<file path="src/rtl/demod_frame_ctrl.sv">
// -----------------------------------------------------------------------------
// demod_frame_ctrl
//
// Frame controller for a 2-bit-per-symbol demodulator. It generates the symbol
// clock strobe and captures one symbol per symbol period. It hunts for a
// 4-symbol sync word, then reads a 4-symbol payload length. It then assembles
// payload symbols into bytes, MSB first, and hands them to a valid/ready sink.
//
// Ports
//   clk          in   system clock, rising edge
//   reset        in   asynchronous, active-low reset
//   enable       in   run control; low returns the controller to IDLE
//   sym_strobe   out  one-cycle pulse at the end of each symbol period
//   sym_in[1:0]  in   demodulated symbol, stable from the cycle after sym_strobe
//   byte_data    out  assembled payload byte
//   byte_valid   out  byte_data valid, held until accepted
//   byte_ready   in   sink accepts when byte_valid and byte_ready are both high
//   frame_active out  high while reading the length and the payload
//   frame_done   out  one-cycle pulse after the last payload byte
//   overrun      out  sticky: a payload byte was dropped, cleared only by reset
// -----------------------------------------------------------------------------
module demod_frame_ctrl #(
    parameter int         SYM_LEN   = 128,
    parameter logic [7:0] SYNC_WORD = 8'hB4,
    parameter int         MAX_LEN   = 32
) (
    input  logic       clk,
    input  logic       reset,
    input  logic       enable,
    output logic       sym_strobe,
    input  logic [1:0] sym_in,
    output logic [7:0] byte_data,
    output logic       byte_valid,
    input  logic       byte_ready,
    output logic       frame_active,
    output logic       frame_done,
    output logic       overrun
);

    localparam int CNT_W     = (SYM_LEN > 1) ? $clog2(SYM_LEN) : 1;
    localparam int LEN_W_MIN = $clog2(MAX_LEN + 1);
    // The length field is 8 bits wide, so the counters never need fewer bits.
    localparam int LEN_W     = (LEN_W_MIN > 8) ? LEN_W_MIN : 8;

    localparam logic [CNT_W-1:0] CNT_LAST  = CNT_W'(SYM_LEN - 1);
    localparam logic [31:0]      MAX_LEN_U = 32'(MAX_LEN);

    typedef enum logic [2:0] {
        IDLE,
        HUNT,
        LEN,
        PAYLOAD,
        DONE
    } state_t;

    state_t state;
    state_t state_nxt;

    // Symbol timing
    logic [CNT_W-1:0] cnt;
    logic             strobe_d;

    // Symbol history: the three most recent captured symbols
    logic [5:0]       sreg;
    logic [1:0]       sym_idx;
    logic [LEN_W-1:0] len;
    logic [LEN_W-1:0] byte_cnt;

    logic       capture;
    logic [7:0] sreg_shift;
    logic       last_sym;
    logic       len_bad;
    logic       byte_done;
    logic       frame_end;
    logic       accept;
    logic       state_change;

    assign sym_strobe = (cnt == CNT_LAST);

    // The counter wraps to 0 right after a strobe, so a delayed strobe marks
    // the cnt==0 cycle in which the demodulator output has settled.
    assign capture = strobe_d && (cnt == '0) && (state != IDLE) && enable;

    // Value the 4-symbol window holds once the current symbol is shifted in.
    assign sreg_shift = {sreg, sym_in};
    assign last_sym   = (sym_idx == 2'd3);
    assign len_bad    = (sreg_shift == 8'd0) || ({24'd0, sreg_shift} > MAX_LEN_U);
    assign byte_done  = capture && (state == PAYLOAD) && last_sym;
    assign frame_end  = byte_done && (byte_cnt == (len - LEN_W'(1)));
    assign accept     = byte_valid && byte_ready;

    assign state_change = (state_nxt != state);

    // ------------------------------------------------------------------
    // FSM next state and state-decoded outputs
    // ------------------------------------------------------------------
    always_comb begin
        state_nxt    = state;
        frame_active = 1'b0;
        frame_done   = 1'b0;
        case (state)
            IDLE: begin
                if (enable) begin
                    state_nxt = HUNT;
                end
            end
            HUNT: begin
                if (capture && (sreg_shift == SYNC_WORD)) begin
                    state_nxt = LEN;
                end
            end
            LEN: begin
                frame_active = 1'b1;
                if (capture && last_sym) begin
                    state_nxt = len_bad ? HUNT : PAYLOAD;
                end
            end
            PAYLOAD: begin
                frame_active = 1'b1;
                if (frame_end) begin
                    state_nxt = DONE;
                end
            end
            DONE: begin
                frame_done = 1'b1;
                state_nxt  = HUNT;
            end
            default: begin
                state_nxt = IDLE;
            end
        endcase
        // Dropping enable wins over every other transition.
        if (!enable) begin
            state_nxt = IDLE;
        end
    end

    // ------------------------------------------------------------------
    // Control registers: state, symbol timing, symbol index, byte count
    // ------------------------------------------------------------------
    always_ff @(posedge clk or negedge reset) begin
        if (!reset) begin
            state    <= IDLE;
            cnt      <= '0;
            strobe_d <= 1'b0;
            sym_idx  <= 2'd0;
            byte_cnt <= '0;
        end else begin
            state    <= state_nxt;
            strobe_d <= sym_strobe;

            // Counter sits at 0 in IDLE so timing restarts cleanly on HUNT entry.
            if ((state == IDLE) || !enable) begin
                cnt <= '0;
            end else if (cnt == CNT_LAST) begin
                cnt <= '0;
            end else begin
                cnt <= cnt + CNT_W'(1);
            end

            if ((state == IDLE) || state_change) begin
                sym_idx <= 2'd0;
            end else if (capture && ((state == LEN) || (state == PAYLOAD))) begin
                sym_idx <= sym_idx + 2'd1;
            end

            // Dropped bytes still advance the count so the frame ends on time.
            if (state != PAYLOAD) begin
                byte_cnt <= '0;
            end else if (byte_done) begin
                byte_cnt <= byte_cnt + LEN_W'(1);
            end
        end
    end

    // ------------------------------------------------------------------
    // Symbol history and frame length
    // ------------------------------------------------------------------
    always_ff @(posedge clk) begin
        // Clearing on every state entry means a sync match always needs four
        // fresh symbols after HUNT is (re)entered.
        if ((state == IDLE) || state_change) begin
            sreg <= '0;
        end else if (capture) begin
            sreg <= sreg_shift[5:0];
        end

        if (capture && (state == LEN) && last_sym) begin
            len <= LEN_W'(sreg_shift);
        end
    end

    // ------------------------------------------------------------------
    // Output byte register with valid/ready handshake and overrun detect
    // ------------------------------------------------------------------
    always_ff @(posedge clk or negedge reset) begin
        if (!reset) begin
            byte_data  <= 8'h00;
            byte_valid <= 1'b0;
            overrun    <= 1'b0;
        end else if (!enable || (state == IDLE)) begin
            // Pending byte is dropped; overrun history is kept.
            byte_valid <= 1'b0;
        end else if (byte_done) begin
            // The slot is free if empty or being accepted in this same cycle.
            if (!byte_valid || byte_ready) begin
                byte_data  <= sreg_shift;
                byte_valid <= 1'b1;
            end else begin
                overrun <= 1'b1;
            end
        end else if (accept) begin
            byte_valid <= 1'b0;
        end
    end

endmodule

</file>
<file path="config.mk">
export PLATFORM = asap7
export DESIGN_NAME = demod_frame_ctrl
export DESIGN_NICKNAME = d
export VERILOG_FILES = /design/src/rtl/demod_frame_ctrl.sv
export SDC_FILE = /design/constraint.sdc
export NUM_CORES = 1
export LEC_CHECK = 0
export ABC_CLOCK_PERIOD_IN_PS = 430
export BUFFER_PORTS_ARGS = -buffer_cell BUFx2_ASAP7_75t_R
export CAP_MARGIN = 5
export CORE_MARGIN = 1.2
export CORE_UTILIZATION = 50
export CORNER = TC
export DETAILED_ROUTE_END_ITERATION = 16
export PLACE_DENSITY_LB_ADDON = 0.15
export RECOVER_POWER = 50
export SLEW_MARGIN = 15
export SYNTH_ARGS = -nofsm -noshare
export SYNTH_HDL_FRONTEND = slang
export SYNTH_SLANG_ARGS = --single-unit
export TNS_END_PERCENT = 10
</file>
<file path="constraint.sdc">
# times in ps, capacitances in fF
create_clock -name clk -period 430 [get_ports clk]
set_input_delay 43 -clock clk [delete_from_list [all_inputs] [get_ports clk]]
set_output_delay 43 -clock clk [all_outputs]
set_load 2 [all_outputs]
</file>
Word-level counts from Yosys, hierarchy flattened
Index checks and enable logic that the tools add are counted.
{"block": "totals", "register_bits": 45, "latch_bits": 0, "ramBits": 0, "rom_bits": 0, "in_bits": 6, "out_inout_bits": 13, "word_cells": 77, "n_memories": 0}
{"block": "classes", "n_addsub": 4, "multipliers": 0, "n_div": 0, "order_cmp": 1, "eq_ne": 11, "n_shift": 0, "n_mux": 18, "bitwise": 2, "reduce_logical": 31}
{"cell": "$mux 8", "count": 2}
{"cell": "$mux 7", "count": 2}
{"cell": "$logic_and 1x1->1", "count": 12}
{"cell": "$mux 3", "count": 4}
{"cell": "$pmux 3 s4", "count": 1}
{"cell": "$add 8x1->8 const B", "count": 1}
{"cell": "$eq 8x8->1", "count": 1}
{"cell": "$eq 8x8->1 const B", "count": 1}
{"cell": "$gt 8x6->1 const B", "count": 1}
{"cell": "$logic_not 8->1", "count": 1}
{"cell": "$sub 8x1->8 const B", "count": 1}
{"cell": "$add 7x1->7 const B", "count": 1}
{"cell": "$eq 7x7->1 const B", "count": 1}
{"cell": "$logic_not 7->1", "count": 1}
{"cell": "$eq 3x2->1 const B", "count": 2}
{"cell": "$mux 1", "count": 6}
{"cell": "$mux 2", "count": 3}
{"cell": "$reduce_and 3->1", "count": 2}
{"cell": "$reduce_bool 3->1", "count": 2}
{"cell": "$logic_or 1x1->1", "count": 5}
{"cell": "$reduce_bool 2->1", "count": 2}
{"cell": "$reduce_or 2->1", "count": 2}
{"cell": "$eq 3x1->1 const B", "count": 1}
{"cell": "$eq 3x3->1 const B", "count": 1}
{"cell": "other kinds (9)", "count": 11}

Logic depth before layout (Yosys ltp)
Gate-level depths: netlist (run 1).
{"block": "logic_depth", "ltp_word": 13, "depth_mapped": 9, "mapped_depth_nobuf": 7}

Worst setup path after synthesis (run 1)
OpenSTA, ideal clock, no wires.
{"block": "synth_timing", "path_kind": "register to register", "startpoint": "register cnt[4]", "endpoint": "register sym_idx[0]", "setup_ps": 8.7, "arrival_time_ps": 327.4, "setup_slack_ps": 93.9, "stages_incl_launch_ff": 8, "period_less_slack_ps": 336.1, "path_cell_list": "DFFASRHQNx1 > AND4x2 > AND5x2 > NAND2x2 > OR4x1 > OA211x2 > OA31x2 > AO32x1"}
{"block": "synth_between", "elab_chain_len": 13, "word_cells_on_any_way": 19, "cone_classes": "1 x eq/ne; 6 x mux; 12 x reduce/logical"}
{"item": "from (decl)", "line": "60", "rtl": "logic [CNT_W-1:0] cnt;"}
{"item": "from (signal assigned)", "line": "158", "rtl": "cnt <= cnt + CNT_W'(1);"}
{"item": "$logic_not 7->1 (*)", "line": "82", "rtl": "assign capture = strobe_d && (cnt == '0) && (state != IDLE) && enable;"}
{"item": "$logic_and 1x1->1 (*) (3 in series)", "line": "82"}
{"item": "$logic_and 1x1->1 (2 in series)", "line": "88", "rtl": "assign byte_done = capture && (state == PAYLOAD) && last_sym;"}
{"item": "$logic_and 1x1->1", "line": "89", "rtl": "assign frame_end = byte_done && (byte_cnt == (len - LEN_W'(1)));"}
{"item": "$mux 3", "line": "120", "rtl": "if (frame_end) begin"}
{"item": "$pmux 3 s4", "line": "101", "rtl": "case (state)"}
{"item": "$mux 3", "line": "133", "rtl": "if (!enable) begin"}
{"item": "$ne 3x3->1", "line": "92", "rtl": "assign state_change = (state_nxt != state);"}
{"item": "$logic_or 1x1->1", "line": "161", "rtl": "if ((state == IDLE) || state_change) begin"}
{"item": "$mux 2 / $reduce_bool 2->1 (equally long branches)"}
{"item": "to (signal assigned)", "line": "164", "rtl": "sym_idx <= sym_idx + 2'd1;"}
{"item": "to (decl)", "line": "65", "rtl": "logic [1:0] sym_idx;"}
Every way passes the cells marked *; elsewhere a longest branch is shown, timed or not.
A chain may end at the register's enable or synchronous reset.

Worst setup path in the final report (run 1)
{"block": "layout_timing", "startpoint": "register state[2]", "endpoint": "register sreg[3]"}
{"block": "layout_between", "elab_chain_len": 11, "word_cells_on_any_way": 21, "cone_classes": "5 x eq/ne; 5 x mux; 11 x reduce/logical"}
{"item": "from (decl)", "line": "56", "rtl": "state_t state;"}
{"item": "from (signal assigned)", "line": "149", "rtl": "state <= state_nxt;"}
{"item": "$reduce_bool 3->1", "line": "82"}
{"item": "$logic_and 1x1->1 (2 in series)", "line": "82"}
{"item": "$logic_and 1x1->1 (2 in series)", "line": "88"}
{"item": "$logic_and 1x1->1", "line": "89"}
{"item": "$mux 3", "line": "120"}
{"item": "$pmux 3 s4", "line": "101"}
{"item": "$mux 3", "line": "133"}
{"item": "$ne 3x3->1", "line": "92"}
{"item": "$logic_or 1x1->1", "line": "182", "rtl": "if ((state == IDLE) || state_change) begin"}
{"item": "to (signal assigned)", "line": "185", "rtl": "sreg <= sreg_shift[5:0];"}
{"item": "to (decl)", "line": "64", "rtl": "logic [5:0] sreg;"}
Several ways; a longest one is shown, not always the timed one.

==> reports/metrics.cfg, run 1 <==
[global_routing]
track_usage_pct=6.92
grt_first_pass_wirelength_mm=1.11
grt_max_degree=32
grt_remaining_overflow=0
grt_pass1_vias=2270

[finish]
final_layout_size_suffix_gt1_share_pct=33.6
final-seq-area_sq_um=15.8
finalNonFillerCells=380
area_delta_synth_final_pct=11.5
fillers=430
stdcell_area_sq_um=42.3
num-nets-final=323
diodes=0
area_taken_by_multi_input_logic_gates_sq_um=20.0

[critical_path]
timing.critical_path.buf_inv=0
worstSetupPathDepth=7
nature_of_the_critical_path_startpoint=flip-flop
worst-endpoint-required_ps=489
setup.worst_path.class=reg2reg
crit_path_top_delay_cell=DFFASRHQNx1_ASAP7_75t_R
critical_path.cell_chain=NAND3x1, AND2x2, NAND2x2, OR4x1, OA211x2, OA31x2, AO32x1
cp-end-kind=flip-flop
worstPathArrival_ps=421
timing.reg2reg.worst_path_depth=7
worst-path-max-fanout=14
critical_path.top_delay_family=simple AND/OR/NAND/NOR gates
cp_slowest_stage_delay_ps=97

[timing]
final_worst_setup_slack_ps=67.4
timing.final.hold_violations=0
setup_total_negative_slack_ps=0
setup_violations=0
fin_crit_sh_pct=84.3
min_period_ps=363
unrepaired_setup_endpoints_after_global_routing=no
timing_max_transition_violations_final=0
max_freq_mhz=2760
worst-slew-pin-transition_ps=137
timing.max_slew.rel_slack_pct=57.1
finClkSkew_ps=5.81

[clock_tree]
cts_root_buf=BUFx2_ASAP7_75t_R
cts.clk_slew.worst_paths_ps=44
tritoncts_clock_tree=done
clock-sinks=45
numCtsBuffers=5
holdBufCountCts=0
post-cts-setup-buffers=0
ctsHtreeMaxLevel=2
clk-insertion-delay-late_ps=57
cts.path.max_buffers=2
cts_resized=0

[hold_path]
min_path_type=in2async

[place]
detailed_place_hpwl_um=496
placed_cells=372
dpl_cell_area_sq_um=41.7
gp_congestion=0.570
placement.setup.worst_slack_ps=75.4
placement.io_buffers=18

[yosys]
synth_seq_area_share_pct=41.7
synth_top_area_cell=DFFASRHQNx1_ASAP7_75t_R
synth_cell_types=33
synth.top_cell.area_share_pct=31.0
syn-instance-count=271
netlist_top_cells_area=DFFASRHQNx1_ASAP7_75t_R (31%), DFFHQNx1_ASAP7_75t_R (11%), AND2x2_ASAP7_75t_R (5.8%)
ys.warnings.count=1
synth-async-reset-ratio_pct=68.9
synthMostInstantiatedCell=DFFASRHQNx1_ASAP7_75t_R
syn_avg_cell_area_sq_um=0.140
synth_flop_cell=DFFASRHQNx1_ASAP7_75t_R
netlist_top_cells_count=DFFASRHQNx1_ASAP7_75t_R (31), INVx1_ASAP7_75t_R (28), AND2x2_ASAP7_75t_R (25), AND3x1_ASAP7_75t_R (25), NAND2x1_ASAP7_75t_R (21)
ys_seq_elements=45
syn_area_sq_um=37.9

[die]
core-area_sq_um=72.3
die_x_um=11.1
fp.dieArea_sq_um=123
initial_core_util_pct=52.5
fp.dieH_um=11.1
row_count=31
io_pins=19

[run]
maxCapViolCount=0

[drt]
drt_wl_total_um=682
routed_wire_length_per_instance_um=1.79
drt-initial-drc-count=111
ant_nets=0
drt_pass1_iterations=4
route.detailed.vias_per_inst=6.71
drc=0
vias=2551

[power]
seq_power_share_pct=56.5
intPower_uw=110
worst_ir_drop_vdd_v=0.00156
power.share.combinational_pct=6.5
switching_share_pct=31.7
static-leakage-power_nw=35.9
power_frac_clock_pct=36.9
p_sw_uw=51.3
powerDensity_mw_per_mm2=3820

[status]
status=completed

==> worst register-to-register path, delay by kind of cell (launching register included) <==
kind            cells  stage delay, ps
compound gates      3             109
simple gates        4             158
flops               1              97
==> layout by cell type, fill, tap and decap left out, types with 10 or more instances in the layout <==
cell and n:
OA21x2_ASAP7_75t_R 20, OR3x1_ASAP7_75t_R 10, NAND2x1_ASAP7_75t_R 21, DFFHQNx1_ASAP7_75t_R 14, XOR2x2_ASAP7_75t_R 11, BUFx2_ASAP7_75t_R 24
TIEHIx1_ASAP7_75t_R 31, AND2x2_ASAP7_75t_R 25, AND3x1_ASAP7_75t_R 25, INVx1_ASAP7_75t_R 28, DFFASRHQNx1_ASAP7_75t_R 31, AO21x1_ASAP7_75t_R 10
==> through the flow <==
| step | power (mW) | hold WS, ps | utilization (%) |
|---|---|---|---|
| 2_1_floorplan | 0.102 | 21.8 | - |
| 3_3_place_gp | 0.106 | 56.2 | 57.6 |
| 3_5_place_dp | 0.106 | 56.6 | 57.6 |
| 4_1_cts | 0.162 | 2.17 | 58.5 |
| 5_1_grt | 0.166 | 1.78 | 58.5 |
| 6_report | 0.162 | 0.815 | 58.5 |
==> state kept, by name, summed over array words and instances (netlist names) <==
register    count
state           3
sym_idx         2
len             8
sreg            6
overrun         1
byte_data       8
cnt             7
strobe_d        1
byte_cnt        8
byte_valid      1
==> power groups by stage <==
| stage | Clock [mW] | Sequential (mW) | Combinational, mW |
|---|---|---|---|
| 2_1_floorplan | 0 | 0.0952 | 0.00712 |
| 3_3_place_gp | 0 | 0.0953 | 0.0104 |
| 3_5_place_dp | 0 | 0.0953 | 0.0105 |
| 4_1_cts | 0.0603 | 0.0914 | 0.0105 |
| 5_1_grt | 0.0634 | 0.0914 | 0.0113 |
| 6_report | 0.0597 | 0.0914 | 0.0106 |
==> routing by layer <==
layer | global-route usage, % | routed length (um) | vias up
M3 | 13.3 | 339 | 114
M4 | 1.80 | 45 | 19
M7 | 0 | 0 | -
M5 | 1.83 | 17 | 0
M6 | 0 | 0 | 0
M1 | - | - | 993
M2 | 16.7 | 279 | 1425
==> cell families (layout without fill, tap and decap cells) <==
group	count (synthesis)	after routing	share of synthesized area [%]
simple gates	109	109	27.4
compound gates	58	58	16.9
flops	45	45	41.7
buf+inv	38	55	5.30
xor+xnor	20	20	8.46
other cells	1	31	0.115
==> final timing paths <==
| check | startpoint | to | slack (ps) |
|---|---|---|---|
| max in group asynchronous | reset | byte_cnt[4] | 395 |
| min reg2reg | overrun | overrun | 55 |
| max reg2reg | state[2] | sreg[3] | 67 |
| min | reset | cnt[6] | 0.8 |
| min in group clk | enable | cnt[1] | 5 |
| max | state[2] | sreg[3] | 67 |
==> final cells by class <==
| type | instances | area share [%] |
|---|---|---|
| tie | 31 | 3.21 |
| clock inverter | 2 | 0.414 |
| timing repair buffer | 19 | 3.31 |
| multi-input combinational | 187 | 47.4 |
| tap | 62 | 4.28 |
| inverter | 28 | 2.90 |
| sequential | 45 | 37.4 |
| clock buffer | 6 | 1.03 |
(Power assumes the default switching activity.)
==> run 2, diff against run 1 <==
--- a/config.mk
+++ b/config.mk
@@ -5,7 +5,7 @@
 export SDC_FILE = /design/constraint.sdc
 export NUM_CORES = 1
 export LEC_CHECK = 0
-export ABC_CLOCK_PERIOD_IN_PS = 430
+export ABC_CLOCK_PERIOD_IN_PS = 326
 export BUFFER_PORTS_ARGS = -buffer_cell BUFx2_ASAP7_75t_R
 export CAP_MARGIN = 5
 export CORE_MARGIN = 1.2
==> constraint.sdc (replaced) <==
# times in ps, capacitances in fF
create_clock -name clk -period 326 [get_ports clk]
set_input_delay 32.6 -clock clk [delete_from_list [all_inputs] [get_ports clk]]
set_output_delay 32.6 -clock clk [all_outputs]
set_load 2 [all_outputs]
==> reports/metrics.cfg, run 2 (same netlist as run 1, synthesis figures left out) <==
[finish]
final_util_pct=63.8  ; was 58.5%
final_layout_size_suffix_gt1_share_pct=41.7  ; was 33.6%
stdcell_area_sq_um=46.1  ; was 42.3 sq um
area_delta_synth_final_pct=21.6  ; was 11.5%
num-nets-final=365  ; was 323
top_regs=byte_cnt x8, byte_data x8, len x8  ; unchanged
layout.cells.most_common=BUFx3_ASAP7_75t_R
final_cell_mix=BUFx3_ASAP7_75t_R (38), DFFASRHQNx1_ASAP7_75t_R (31), TIEHIx1_ASAP7_75t_R (31), INVx1_ASAP7_75t_R (28), BUFx2_ASAP7_75t_R (27)  ; was DFFASRHQNx1_ASAP7_75t_R (31), TIEHIx1_ASAP7_75t_R (31), INVx1_ASAP7_75t_R (28), AND3x1_ASAP7_75t_R (25), AND2x2_ASAP7_75t_R (25)
diodes=0  ; unchanged

[power]
static-leakage-power_nw=43.8  ; was 35.9 nW
worst_ir_drop_vdd_v=0.00181  ; was 0.00156 V
powerDensity_mw_per_mm2=4710  ; was 3820 mW/mm^2
power.share.combinational_pct=7.9  ; was 6.5%
intPower_uw=146  ; was 110 uW
p_sw_uw=71.0  ; was 51.3 uW
seq_power_share_pct=55.3  ; was 56.5%
power_frac_clock_pct=36.8  ; was 36.9%
power.total_uw=217  ; was 162 uW
switching_share_pct=32.6  ; was 31.7%

[clock_tree]
numCtsBuffers=5  ; unchanged
cts_root_buf=BUFx2_ASAP7_75t_R  ; unchanged
tritoncts_clock_tree=done  ; unchanged
clock-sinks=45  ; unchanged
clk-insertion-delay-late_ps=59  ; was 57 ps
cts.path.max_buffers=2  ; unchanged
cts.clk_slew.worst_paths_ps=47  ; was 44 ps
ctsHtreeMaxLevel=2  ; unchanged

[drt]
route.detailed.vias_per_inst=6.46  ; was 6.71
dr_wl_m3_um=361  ; was 339 um
drt_pass1_iterations=4  ; unchanged
ant_nets=0  ; unchanged
drt-initial-drc-count=59  ; was 111
drc=0  ; unchanged
m4_length_um=56  ; was 45 um
vias=2728  ; was 2551
routed_wire_length_per_instance_um=1.70  ; was 1.79 um
m2_wire_length_um=280  ; was 279 um
drt_wl_total_um=716  ; was 682 um

[timing]
timing.max_slew.rel_slack_pct=56.9  ; was 57.1%
max_freq_mhz=3090
setup_violations=0  ; unchanged
fin_crit_sh_pct=99.3
finClkSkew_ps=6.93  ; was 5.81 ps
timing_max_transition_violations_final=0  ; unchanged
timing.final.hold_violations=0  ; unchanged
min_period_ps=324
finalHoldWorstSlack_ps=4.90  ; was 0.815 ps
unrepaired_setup_endpoints_after_global_routing=yes  ; was no
worst-slew-pin-transition_ps=138  ; was 137 ps

[die]
fp.dieH_um=11.1  ; unchanged
core-area_sq_um=72.3  ; unchanged
die_x_um=11.1  ; unchanged
fp.dieArea_sq_um=123  ; unchanged
io_pins=19  ; unchanged
initial_core_util_pct=52.5  ; unchanged
row_count=31  ; unchanged

[place]
dpl_cell_area_sq_um=44.2  ; was 41.7 sq um
gp_congestion=0.567  ; was 0.570
detailed_place_hpwl_um=526  ; was 496 um
placement.io_buffers=18  ; unchanged

[critical_path]
nature_of_the_critical_path_startpoint=flip-flop  ; unchanged
critical_path.cell_chain=BUFx3, OR3x1, OR2x2, OR3x1, NOR2x1, BUFx3  ; was NAND3x1, AND2x2, NAND2x2, OR4x1, OA211x2, OA31x2, AO32x1
crit_path_top_delay_cell=DFFASRHQNx1_ASAP7_75t_R  ; unchanged
worstPathArrival_ps=291  ; was 421 ps
setup.worst_path.class=reg2out  ; was reg2reg
setup_slack_of_the_worst_register_to_register_path_ps=4  ; was 67 ps
cp_slowest_stage_delay_ps=71  ; was 97 ps
worst-path-max-fanout=3  ; was 14
cp-end-kind=primary output  ; was flip-flop
worst-endpoint-required_ps=293  ; was 489 ps

[global_routing]
grt_first_pass_wirelength_mm=1.17  ; was 1.11 mm
grt_max_degree=32  ; unchanged
grt_remaining_overflow=0  ; unchanged
track_usage_pct=7.25  ; was 6.92%
grt_pass1_vias=2529  ; was 2270

[hold_path]
min_path_type=in2async  ; unchanged

[status]
status=completed  ; unchanged

[run]
maxCapViolCount=0  ; unchanged

## run 2: cell types whose count changed in the layout (fill, tap and decap cells not counted)
cell / previous run / this run
BUFx2_ASAP7_75t_R: 24 / 27
AND5x2_ASAP7_75t_R: 1 / 2
BUFx3_ASAP7_75t_R: 1 / 38
INVx5_ASAP7_75t_R: 1 / 0
INVx3_ASAP7_75t_R: 1 / 2
INVx6_ASAP7_75t_R: 0 / 1
AND5x1_ASAP7_75t_R: 1 / 0
BUFx6f_ASAP7_75t_R: 0 / 1
## run 2: power groups by stage
stage / Sequential [mW] / Combinational [mW] / Clock, mW
after global placement: 0.126 / 0.0152 / 0
after CTS: 0.120 / 0.0172 / 0.0811
after floorplan: 0.126 / 0.00940 / 0
after global routing: 0.120 / 0.0184 / 0.0856
after detailed placement: 0.125 / 0.0153 / 0
final: 0.120 / 0.0173 / 0.0800
## run 2: per-layer routing
| metal | track usage, % | vias to the layer above | share of wire (%) |
|---|---|---|---|
| M3 | 14.4 | 145 | 50 |
| M2 | 17.0 | 1484 | 39 |
| M5 | 2.13 | 0 | 2.4 |
| M7 | 0 | - | 0 |
| M6 | 0 | 0 | 0 |
| M4 | 1.70 | 22 | 7.8 |
| M1 | - | 1077 | - |
## run 2: path summary, 6_finish.rpt
kind	from	end	cells after the start
hold reg to reg	overrun	overrun	1
min in group clk	enable	cnt[1]	3
setup / recovery	cnt[0]	sym_strobe	6
hold / removal	reset	byte_data[4]	2
max in group asynchronous	reset	byte_cnt[5]	2
setup reg to reg	state[0]	sym_idx[0]	7
## run 2: final cells by class
cell class / count / area [sq um]
tie: 31 / 1.36
inverter: 28 / 1.22
clock buffer: 5 / 0.365
tap: 62 / 1.81
multi-input combinational: 187 / 20.2
timing repair buffer: 61 / 5.07
fill: 407 / 26.2
sequential: 45 / 15.8
clock inverter: 3 / 0.262
## run 2: per-stage QoR
step,cells,setup WS [ps],setup TNS (ps)
2_1_floorplan,301,1.13,0
3_3_place_gp,398,10.3,0
3_5_place_dp,398,10.8,0
4_1_cts,416,1.90,0
5_1_grt,422,-6.01,-11.7
6_report,422,2.42,0
## run 2: what timing repair did
item,CTS,global route
setup endpoints to repair,1,8
pin swaps,1,6
endpoints found under the hold margin,38,0
setup buffers,5,6
resized for setup,0,2
hold buffers,5,0
## run 2: worst max-delay path, delay by kind of cell (launching register included)
kind,cells,cell delay [ps]
buffers and inverters,2,46
flip-flops,1,71
AND/OR/NAND/NOR,4,114
